===== config.mk =====
export PLATFORM = asap7
export DESIGN_NAME = product_stream_unpacker
export DESIGN_NICKNAME = d
export VERILOG_FILES = /design/src/rtl/product_stream_unpacker.sv
export SDC_FILE = /design/constraint.sdc
export NUM_CORES = 1
export LEC_CHECK = 0
export BUFFER_PORTS_ARGS = -buffer_cell BUFx4_ASAP7_75t_R
export CAP_MARGIN = 5
export CORE_ASPECT_RATIO = 0.9
export CORE_MARGIN = 2
export CORE_UTILIZATION = 45
export CORNER = WC
export CTS_CLUSTER_DIAMETER = 10
export CTS_CLUSTER_SIZE = 8
export DETAILED_ROUTE_END_ITERATION = 10
export PLACE_DENSITY = 0.69
export SKIP_LAST_GASP = 1
export SYNTH_ARGS = -nofsm -noshare
export SYNTH_HDL_FRONTEND = slang
export SYNTH_SLANG_ARGS = --single-unit

===== constraint.sdc =====
# times in ps, capacitances in fF
create_clock -name CLK -period 410 [get_ports CLK]
set_input_delay 82 -clock CLK [delete_from_list [all_inputs] [get_ports CLK]]
set_output_delay 82 -clock CLK [all_outputs]
set_load 1 [all_outputs]

===== src/rtl/product_stream_unpacker.sv =====
// Unpacks {a1,a0} product words through a DEPTH-entry FIFO; a pushed word is visible the cycle after its edge.
// I_ready/O_valid derive from registered occupancy only; last_a0/last_a1 capture each popped tuple.
module product_stream_unpacker #(
  parameter int WIDTH_A1 = 8,
  parameter int DEPTH    = 2,
  parameter int INIT_A0  = 1,
  parameter int INIT_A1  = 2
) (
  input  logic                   CLK,
  input  logic                   RESET,
  input  logic [WIDTH_A1:0]      I_data,
  input  logic                   I_valid,
  output logic                   I_ready,
  output logic                   O_a0,
  output logic [WIDTH_A1-1:0]    O_a1,
  output logic                   O_valid,
  input  logic                   O_ready,
  output logic                   last_a0,
  output logic [WIDTH_A1-1:0]    last_a1,
  output logic [$clog2(DEPTH):0] count,
  output logic                   overflow
);
  localparam int PW = $clog2(DEPTH);
  localparam int CW = PW + 1;
  localparam logic [CW-1:0] FULL = CW'(DEPTH);

  typedef struct packed {
    logic [WIDTH_A1-1:0] a1;
    logic                a0;
  } tuple_t;

  tuple_t        mem_q [DEPTH];
  logic [PW-1:0] wptr_q, wptr_d;
  logic [PW-1:0] rptr_q, rptr_d;
  logic [CW-1:0] count_q, count_d;
  tuple_t        last_q, last_d;
  logic          overflow_q, overflow_d;
  logic          push, pop;
  tuple_t        head;

  assign I_ready = (count_q != FULL);
  assign O_valid = (count_q != '0);
  assign push    = I_valid & I_ready;
  assign pop     = O_valid & O_ready;
  assign head    = mem_q[rptr_q];

  always_comb begin
    wptr_d     = wptr_q;
    rptr_d     = rptr_q;
    count_d    = count_q;
    last_d     = last_q;
    overflow_d = overflow_q | (I_valid & ~I_ready);
    // DEPTH is a power of two, so pointer wrap is plain binary overflow
    if (push) begin
      wptr_d = wptr_q + PW'(1);
    end
    if (pop) begin
      rptr_d = rptr_q + PW'(1);
      last_d = head;
    end
    case ({push, pop})
      2'b10:   count_d = count_q + CW'(1);
      2'b01:   count_d = count_q - CW'(1);
      default: count_d = count_q;
    endcase
  end

  always_ff @(posedge CLK) begin
    if (RESET) begin
      wptr_q     <= '0;
      rptr_q     <= '0;
      count_q    <= '0;
      last_q.a0  <= 1'(INIT_A0);
      last_q.a1  <= WIDTH_A1'(INIT_A1);
      overflow_q <= 1'b0;
    end else begin
      wptr_q     <= wptr_d;
      rptr_q     <= rptr_d;
      count_q    <= count_d;
      last_q     <= last_d;
      overflow_q <= overflow_d;
    end
  end

  // Storage carries no reset; stale entries are unreachable once pointers clear.
  always_ff @(posedge CLK) begin
    if (push && !RESET) begin
      mem_q[wptr_q] <= I_data;
    end
  end

  assign O_a0     = head.a0;
  assign O_a1     = head.a1;
  assign last_a0  = last_q.a0;
  assign last_a1  = last_q.a1;
  assign count    = count_q;
  assign overflow = overflow_q;
endmodule


* Word level (Yosys, flattened, before mapping)
Memory sizes are Yosys's and may differ from the RTL's. A register that Yosys moved wholly into a read port is not among the register bits.
Index checks and enable logic that the tools add are counted.
** Operators by class
- $add $sub $neg :: 4
- Reduce and logical (&&, ||, !) cells :: 4
- Eq/ne operators :: 3
- Muxes and demuxes :: 5
- Bitwise operators :: 5
** Operators by type and width (number)
- 1-bit 2-to-1 mux :: 4
- 2-bit case mux with 2 select lines :: 1
- 2-bit nonzero test :: 2
- 1-bit AND :: 3
- 1-bit adder, second input constant :: 2
- 2-bit by 1-bit adder with 2-bit output, second input constant :: 1
- 2-bit by 1-bit == test with 1-bit output, second input constant :: 1
- 2-bit == test, second input constant :: 1
- 2-bit != test, second input constant :: 1
- 2-bit by 1-bit subtractor with 2-bit output, second input constant :: 1
- 1-bit logical AND :: 1
- 1-bit zero test :: 1
- 1-bit inverter :: 1
- 1-bit bitwise OR :: 1
** Storage, ports and cells
- Bits in writable memories :: 18
- Bits in registers :: 14
- Input port bits :: 13
- Logic and storage cells :: 28
- Memories :: 1
- Output and inout bits :: 23
** Memory list
- mem_q :: depth 2, width 9, read ports 1, clocked after memory_dff 1, wr ports 1, RTL line 32 : tuple_t mem_q [DEPTH];

* Logic depth before layout (Yosys ltp)
Gate-level depths: netlist of the first run.
- Depth after elaboration :: 5
- Mapped depth :: 6
- Gate-level depth less buffers :: 4

* Least setup slack after synthesis of the first run
Ideal clock, no wire load.
- Kind :: register -> register
- Start :: register count_q[0], in the netlist count[0]
- End :: memory mem_q[0][0] (netlist bit)
- Required time :: 381.6 ps
- Clock period less this slack :: 316.5 ps
- Path buffers :: 1
- Path slack :: 93.5 ps
- Data arrival time :: 288.1 ps
- Stages on the path, launching flop included :: 6
- Library setup time :: 28.4 ps
- Path through :: DFFHQNx1 INVx3 OA211x2 BUFx6f NAND2x2 AO21x2
** On the way
- Longest elaborated chain between the ends :: 5
** RTL lines
- from (decl) :: RTL line 35 : logic [CW-1:0] count_q, count_d;
- from (signal assigned) :: RTL line 79 : count_q <= count_d;
- 2-bit != test :: RTL line 41 : assign I_ready = (count_q != FULL);
- 1-bit AND :: RTL line 43 : assign push = I_valid & I_ready;
- 1-bit logical AND :: RTL line 87 : if (push && !RESET) begin
- 1-bit 2-to-1 mux :: RTL line 87
- 1-bit 2-to-1 mux (not written as such) :: RTL line 88 : mem_q[wptr_q] <= I_data;
- to (decl) :: RTL line 32
Every way passes these cells.

* Worst setup path in the final report of the first run
- Start :: register count_q[1], in the netlist count[1]
- End :: output port O_valid
** On the way
- Longest elaborated chain between the ends :: 1
** RTL lines
- 2-bit nonzero test :: RTL line 42 : assign O_valid = (count_q != '0);
- to (decl) :: RTL line 16 : output logic O_valid,
Every way passes these cells.

==> impl_metrics.tcl, run 1 <==
set metrics [dict create \
    outcome "finished clean" \
    routedWlPerCell_microns 1.68 \
    sw_frac_of_total_pct 27.2 \
    cts_max_level 2 \
    start_util_pct 46.8 \
    cts_made_buffers 5 \
    layout_commonest_cell "BUFx4" \
    clock_latency_ps 74 \
    fmax_mhz 2510 \
    hold_violations 0 \
    layout_setup_ws_ps 11.3 \
    cts_root_buf "BUFx2" \
    worst_slew_pin_slew_ps 117 \
    grt.total_usage_pct 4.57 \
    syn_inst 181 \
    max-slew-margin-rel_pct 63.4 \
    crit_path_end_kind "primary output" \
    cap_viol_max_count 0 \
    multi_input_area_sq_um 9.56 \
    drt-vias-per-instance 5.88 \
    core-area_sq_um 47.6 \
    pre_cts_ws_ps 62.1 \
    mostFrequentLayoutCells "BUFx4, DFFHQNx1, INVx1" \
    internal-power_uw 146 \
    p_leak_uw 0.345 \
    regArea_sq_um 9.62 \
    ir_drop_mv 1.73 \
    cts_tree "done" \
    powerDensity_nw_per_um2 7450 \
    synth.net_count 194 \
    dieArea_sq_um 122 \
    num_rows 24 \
    num_vias 1553 \
    cts_sinks 33 \
    grt_overflow_total 0 \
    grt_pass1_wl_microns 709 \
    fillers 256 \
    chipHeight_microns 10.7 \
    dp_cells 253 \
    dr.pass1.iters 4 \
    netlist-cell-type-count 22 \
    cts.path.max_buffers 2 \
    ioPinCount 36 \
    min_period_ps 399 \
    hpwl_microns 349 \
    clkPwrFrac_pct 19.4 \
    required_ps 328 \
    yosys_warnings 1 \
    power_switching_uw 54.8 \
    crit_path_max_fanout 10 \
    drive_above_1_share_pct 47.7 \
    final_nets 228 \
    clkSlewWorstSetupHoldPaths_ps 46 \
    whs_ps 27.4 \
    reg2reg_slack_ps 52 \
    avgSynthCellArea_sq_um 0.123 \
    diodes 0 \
    grt_pass1_vias 1514 \
    drtIter0Drc 43 \
    postCtsHoldBufs 0 \
    wl_microns 443 \
    crit_arrival_ps 317 \
    ys_ff_latch 33 \
    crit_type "reg2out" \
    drc_errors 0 \
    port_buffers 35 \
    ys_seq_area_share_pct 43.3 \
    combinationalPowerShare_pct 31.4 \
    area_delta_synth_final_pct 21.5 \
    gp_congestion 0.532 \
    hp-class "in2reg" \
    grt_max_degree 19 \
    setup_viol 0 \
    syn_area_sq_um 22.2 \
    drtAntennaViolNets 0 \
    final.setup.tns_ps 0 \
    min_period_over_period_pct 97.2 \
    die_width_microns 11.4 \
    stdcell_count 264 \
    seqPwrFrac_pct 49.2 \
    drv_slew 0 \
    setup.worst_path.start_class "flop" \
    clock_skew_ps 6.28 \
]
[flip-flops by register name, indices dropped and copies added, names as in the netlist, named ones only]
| name | flops |
|---|---|
| count | 2 |
| last_a1 | 8 |
| last_a0 | 1 |
| overflow | 1 |
| wptr_q | 1 |
| mem_q | 18 |
| rptr_q | 1 |
[Yosys cell counts]
cell	count	share of area, %
OR3x1	1	0.39
OA211x2	10	5.2
BUFx4f	1	0.52
INVx1	31	6.1
INVx2	2	0.52
BUFx2	10	3.3
AND2x2	2	0.79
OR2x2	3	1.2
BUFx12f	1	1.2
AOI21x1	2	1.0
AO21x1	11	4.3
BUFx3	3	1.2
AO21x2	18	8.3
NAND2x2	2	1.3
BUFx6f	1	0.66
XOR2x2	1	0.72
NAND2x1	14	5.5
NOR2x1	1	0.39
INVx3	1	0.33
AND3x1	20	7.9
DFFHQNx1	33	43
OA21x2	13	6.0
[through the flow]
step                area (sq um)  power [uW]  utilization [%]
floorplan                   22.2         147                -
global placement            26.1         164             54.9
global route                27.0         208             56.8
CTS                         26.9         202             56.5
detailed placement          26.1         165             54.9
finish                      27.0         202             56.8
[power groups by stage]
stage	clock, uW	sequential [uW]	combinational [uW]
after floorplan	0	102	45.0
after global placement	0	103	61.9
after detailed placement	0	103	62.5
after CTS	39.3	99.2	63.7
after global routing	41.4	99.8	66.8
final	39.1	99.1	63.3
[critical path, stage by stage, from the launching register on]
cell      delay (ps)
DFFHQNx1         105
NAND2x1           34
BUFx2             54
BUFx4             48
[worst paths after layout]
path               startpoint  cells past startpoint     endpoint
setup reg to reg     count[0]                      6  mem_q[0][8]
setup / recovery     count[1]                      3      O_valid
hold reg to reg   mem_q[1][8]                      2  mem_q[1][8]
hold / removal          RESET                      2     count[0]
[kinds of logic (layout without fill, tap and decap cells)]
logic type	Yosys count	in the layout	synth area share [%]
xor gates and xnor gates	1	1	0.721
AOI/OAI and AO/OA	54	54	24.8
buffers and inverters	50	85	13.8
and+or+nand+nor	43	43	17.4
DFF	33	33	43.3
[final cells by class]
type / count / area share (%)
Timing Repair Buffer: 43 / 16.0
Tap cell: 48 / 5.18
Multi-Input combinational cell: 98 / 35.4
Inverter: 34 / 5.72
Clock buffer: 8 / 2.16
Sequential cell: 33 / 35.6
[per-layer routing]
layer	vias up	track usage [%]	wire length, microns	part of all wire (%)
M7	-	0	0	0
M6	0	0	0	0
M5	0	2.16	24	5.4
M4	24	2.11	39	8.8
M3	77	8.60	200	45
M2	807	9.47	179	40
M1	645	-	-	-
[repair_timing]
item / 4_1_cts / 5_1_grt
gates resized for setup: 1 / 3
setup buffers: 2 / 1
endpoints found under the setup margin: 10 / 9
(Power assumes the default switching activity.)
==> run 2, diff against run 1 <==
--- a/config.mk
+++ b/config.mk
@@ -5,6 +5,7 @@
 export SDC_FILE = /design/constraint.sdc
 export NUM_CORES = 1
 export LEC_CHECK = 0
+export ABC_AREA = 1
 export BUFFER_PORTS_ARGS = -buffer_cell BUFx4_ASAP7_75t_R
 export CAP_MARGIN = 5
 export CORE_ASPECT_RATIO = 0.9
==> impl_metrics.tcl, run 2 <==
set metrics [dict create \
    stdcell_count 245 \
    wl_microns 371 \
    drtAntennaViolNets 0 \
    seqPwrFrac_pct 42.2 \
    reg2reg_from "count[0]" \
    ir_drop_mv 2.42 \
    worstHoldStart "I_data[3]" \
    cts.path.max_buffers 2 \
    hold_violations 0 \
    synth_area_leaders "DFFHQNx1, OAI21x1, AOI21x1, AO21x1, BUFx12f" \
    num_vias 1318 \
    setup_viol 0 \
    crit_path_max_fanout 6 \
    yosys_warnings 1 \
    yosys.cell_count.top_type "DFFHQNx1" \
    die_width_microns 11.4 \
    yosys.area.top_type_share_pct 43.4 \
    synth.net_count 168 \
    ioPinCount 36 \
    avgSynthCellArea_sq_um 0.143 \
    max-slew-margin-rel_pct 54.2 \
    clock_skew_ps 7.25 \
    ys_ff_latch 33 \
    pre_cts_ws_ps 45.0 \
    cts_max_level 2 \
    power_switching_uw 126 \
    gp_congestion 0.514 \
    drv_slew 0 \
    drc_errors 0 \
    grt_max_degree 20 \
    layout_setup_ws_ps 18.8 \
    drive_above_1_share_pct 38.6 \
    drt-vias-per-instance 5.38 \
    yosys.area.top_type "DFFHQNx1" \
    cap_viol_max_count 0 \
    layout_commonest_cell "DFFHQNx1" \
    async_reset_ff_share_pct 0 \
    ys_seq_area_share_pct 43.4 \
    mostFrequentLayoutCells "DFFHQNx1, BUFx4, OAI21x1" \
    netlist-cell-type-count 22 \
    chipHeight_microns 10.7 \
    crit_type "reg2out" \
    drtIter0Drc 10 \
    cts_root_buf "BUFx2" \
    min_period_over_period_pct 95.4 \
    diodes 0 \
    outcome "finished clean" \
    crit_arrival_ps 309 \
    required_ps 328 \
    clkSlewWorstSetupHoldPaths_ps 48 \
    rsz0062_at_grt "no" \
    dp_cells 233 \
    grt.total_usage_pct 4.08 \
    clkPwrFrac_pct 10.3 \
    dieArea_sq_um 122 \
    fillers 271 \
    cts_made_buffers 5 \
    synth_common_cells "DFFHQNx1, OAI21x1, AOI21x1, AO21x1, INVx1" \
    cts_sinks 33 \
    fmax_mhz 2560 \
    min_period_ps 391 \
    setup.worst_path.start_class "flop" \
    p_leak_uw 0.323 \
    sw_frac_of_total_pct 33.9 \
    worst_slew_pin_slew_ps 146 \
    ys.flop_type "DFFHQNx1" \
    multi_input_area_sq_um 10.1 \
    port_buffers 35 \
    hp-class "in2reg" \
    powerDensity_nw_per_um2 13700 \
    regArea_sq_um 9.62 \
    grt_overflow_total 0 \
    routedWlPerCell_microns 1.51 \
    regMostFlops "mem_q" \
    grt_pass1_vias 1334 \
    largest_reg_flops 18 \
    internal-power_uw 244 \
    final_nets 210 \
    core-area_sq_um 47.6 \
    hpwl_microns 308 \
    fin_area_sq_um 26.9 \
    final.setup.tns_ps 0 \
    syn_inst 155 \
    clock_latency_ps 74 \
    start_util_pct 46.6 \
    dr.pass1.iters 2 \
    dpl-instance-area_sq_um 25.9 \
    crit_path_end_kind "primary output" \
    num_rows 24 \
    grt_pass1_wl_microns 621 \
    syn_area_sq_um 22.2 \
    postCtsHoldBufs 0 \
    combinationalPowerShare_pct 47.5 \
    cts_tree "done" \
    area_delta_synth_final_pct 21.4 \
]
run 2: per-layer routing:
| layer | track usage (%) | wire [microns] | vias to the layer above |
|---|---|---|---|
| M6 | 0 | 0 | 0 |
| M3 | 8.09 | 180 | 49 |
| M2 | 7.95 | 142 | 663 |
| M5 | 1.48 | 21 | 0 |
| M7 | 0 | 0 | - |
| M4 | 2.33 | 26 | 26 |
| M1 | - | - | 580 |
run 2: layout make-up:
cell class	count	area share (%)
inverter	16	3.19
multi-input combinational	97	37.6
sequential	33	35.7
tap	48	5.20
timing repair buffer	44	16.2
clock buffer	7	2.06
run 2: power by group through the flow:
stage | clock (uW) | combinational (uW) | sequential [uW]
final | 38.2 | 176 | 156
after detailed placement | 0 | 167 | 162
after floorplan | 0 | 128 | 155
after global placement | 0 | 165 | 162
after global routing | 41.3 | 186 | 158
after CTS | 39.1 | 174 | 156
run 2: repair_timing:
item / CTS / global route
setup buffers: 3 / 3
endpoints found under the hold margin: 0 / 0
resized for setup: 4 / 4
cloned: 0 / 0
setup endpoints to repair: 10 / 7
run 2: final timing paths:
kind	slack (ps)	depth (start not counted)	endpoint
hold reg to reg	75	1	mem_q[0][0]
setup reg to reg	42	5	mem_q[0][2]
setup / recovery	19	4	O_a1[5]
hold / removal	46	2	mem_q[1][3]
run 2: cell families after synthesis:
| kind of cell | after synthesis | share of synthesized area, % |
|---|---|---|
| compound gates | 57 | 27.9 |
| xor+xnor | 2 | 1.45 |
| buf+inv | 25 | 11.0 |
| flops | 33 | 43.4 |
| simple gates | 38 | 16.3 |
run 2: per-stage QoR:
| stage | hold slack [ps] | utilization [%] | power (uW) |
|---|---|---|---|
| after floorplan | 72.9 | - | 283 |
| after global placement | 75.0 | 54.3 | 327 |
| after detailed placement | 76.3 | 54.3 | 329 |
| after CTS | 42.7 | 56.2 | 369 |
| after global routing | 40.1 | 56.6 | 386 |
| final | 45.8 | 56.6 | 370 |
run 2: critical path, cell delays in order (launching register included):
cell	delay, ps
DFFHQNx1	89
BUFx3	44
AND2x2	35
AOI21x1	30
BUFx4f	35
==> run 3, diff against run 2 <==
--- a/config.mk
+++ b/config.mk
@@ -5,7 +5,6 @@
 export SDC_FILE = /design/constraint.sdc
 export NUM_CORES = 1
 export LEC_CHECK = 0
-export ABC_AREA = 1
 export BUFFER_PORTS_ARGS = -buffer_cell BUFx4_ASAP7_75t_R
 export CAP_MARGIN = 5
 export CORE_ASPECT_RATIO = 0.9
@@ -15,7 +14,9 @@
 export CTS_CLUSTER_DIAMETER = 10
 export CTS_CLUSTER_SIZE = 8
 export DETAILED_ROUTE_END_ITERATION = 10
+export MAX_ROUTING_LAYER = M5
 export PLACE_DENSITY = 0.69
+export SETUP_SLACK_MARGIN = 2.0
 export SKIP_LAST_GASP = 1
 export SYNTH_ARGS = -nofsm -noshare
 export SYNTH_HDL_FRONTEND = slang
==> impl_metrics.tcl, run 3 (synthesized netlist as in run 1, its figures left out) <==
set metrics [dict create \
    outcome "finished clean" \
    grt_max_degree 19 \
    dieArea_sq_um 122 \
    hpwl_microns 352 \
    grt.total_usage_pct 5.96 \
    routedWlPerCell_microns 1.69 \
    core-area_sq_um 47.6 \
    ir_drop_mv 1.73 \
    crit_path_max_fanout 10 \
    dr.pass1.iters 2 \
    clock_skew_ps 6.24 \
    ioPinCount 36 \
    dp_cells 253 \
    area_delta_synth_final_pct 21.3 \
    diodes 0 \
    drt-vias-per-instance 5.89 \
    chipHeight_microns 10.7 \
    cap_viol_max_count 0 \
    layout_commonest_cell "BUFx4" \
    drtAntennaViolNets 0 \
    gp_congestion 0.589 \
    setup.worst_path.start_class "flop" \
    max-slew-margin-rel_pct 64.9 \
    drtIter0Drc 29 \
    grt_pass1_wl_microns 707 \
    crit_arrival_ps 313 \
    fillers 270 \
    start_util_pct 46.8 \
    clock_latency_ps 74 \
    cts_tree "done" \
    grt_overflow_total 0 \
    fin_area_sq_um 27.0 \
    setup_viol 0 \
    mostFrequentLayoutCells "BUFx4, DFFHQNx1, INVx1" \
    drv_slew 0 \
    grt_pass1_vias 1509 \
    drive_above_1_share_pct 47.4 \
    crit_type "reg2out" \
    cts_root_buf "BUFx2" \
    final_nets 228 \
    num_rows 24 \
    regArea_sq_um 9.62 \
    postCtsHoldBufs 0 \
    p_leak_uw 0.344 \
    drc_errors 0 \
    crit_path_end_kind "primary output" \
    fmax_mhz 2530 \
    final.setup.tns_ps 0 \
    hp-class "in2reg" \
    num_vias 1548 \
    cts_sinks 33 \
    clkSlewWorstSetupHoldPaths_ps 45 \
    whs_ps 27.7 \
    dr_wl_m3_microns 200 \
    largest_reg_flops 18 \
    dpl-instance-area_sq_um 26.1 \
    top_layer "M5" \
    pre_cts_ws_ps 63.0 \
    cts_made_buffers 5 \
    multi_input_area_sq_um 9.56 \
    min_period_over_period_pct 96.4 \
    worst_slew_pin_slew_ps 112 \
    required_ps 328 \
    layout_setup_ws_ps 14.8 \
    drt-m2-wl_microns 173 \
    cts.path.max_buffers 2 \
    powerDensity_nw_per_um2 7440 \
    stdcell_count 263 \
    rsz0062_at_grt "yes" \
    cts_max_level 2 \
    die_width_microns 11.4 \
    min_period_ps 395 \
    regMostFlops "mem_q" \
    dr_wl_m4_microns 45 \
    wl_microns 445 \
    hold_violations 0 \
    port_buffers 35 \
]
[run 3: cell types whose count changed in the layout (fill, tap and decap cells not counted), moves of 9 or more]
| cell | change |
|---|---|
| AND2x2 | -9 |
| OA211x2 | +10 |
| AOI21x1 | -17 |
| OAI21x1 | -20 |
| NOR2x1 | -11 |
| OA21x2 | +10 |
| AO21x2 | +17 |
| AND3x1 | +19 |
| INVx1 | +18 |
[run 3: worst max-delay path, cell delays in order, from the launching register on]
cell and delay, ps:
DFFHQNx1 103, NAND2x1 34, BUFx2 54, BUFx4 48
[run 3: layer usage]
layer / global-route usage, % / up-vias
M7: - / -
M6: - / 0
M5: 1.85 / 0
M4: 2.46 / 21
M3: 8.83 / 71
M2: 9.24 / 812
M1: - / 644
[run 3: final cells by class]
type / count / share of cell area, %
flip-flops and latches: 33 / 35.7
multi-input cells: 98 / 35.4
repair buffers: 43 / 15.9
inverters: 34 / 5.73
well taps: 48 / 5.19
clock buffers: 7 / 2.05
[run 3: through the flow]
step	power, uW	utilization [%]
final	201	56.7
after global routing	208	56.7
after CTS	202	56.4
after detailed placement	165	54.9
after global placement	164	54.9
after floorplan	147	-
[run 3: power breakdown]
group | total [uW] | internal (uW) | switching, uW
combinational | 63.0 | 37.2 | 25.6
clock | 38.8 | 15.0 | 23.7
sequential | 99.1 | 93.9 | 5.12
total | 201 | 146 | 54.4
[run 3: worst paths after layout]
path                                     to  slack [ps]     start  depth (start not counted)
worst max register to register  mem_q[0][8]          19  count[0]                          7
worst max-delay path                O_valid          15  count[1]                          3
worst min-delay path               count[0]          28     RESET                          2
worst min register to register     overflow         102  overflow                          2
[run 3: timing repair]
action                     in CTS  in global routing
hold endpoints to repair        0                  0
pin swaps                       0                  0
setup endpoints to repair      10                  8
gates cloned                    0                  0
gates resized for setup         1                  3
setup buffers                   2                  1
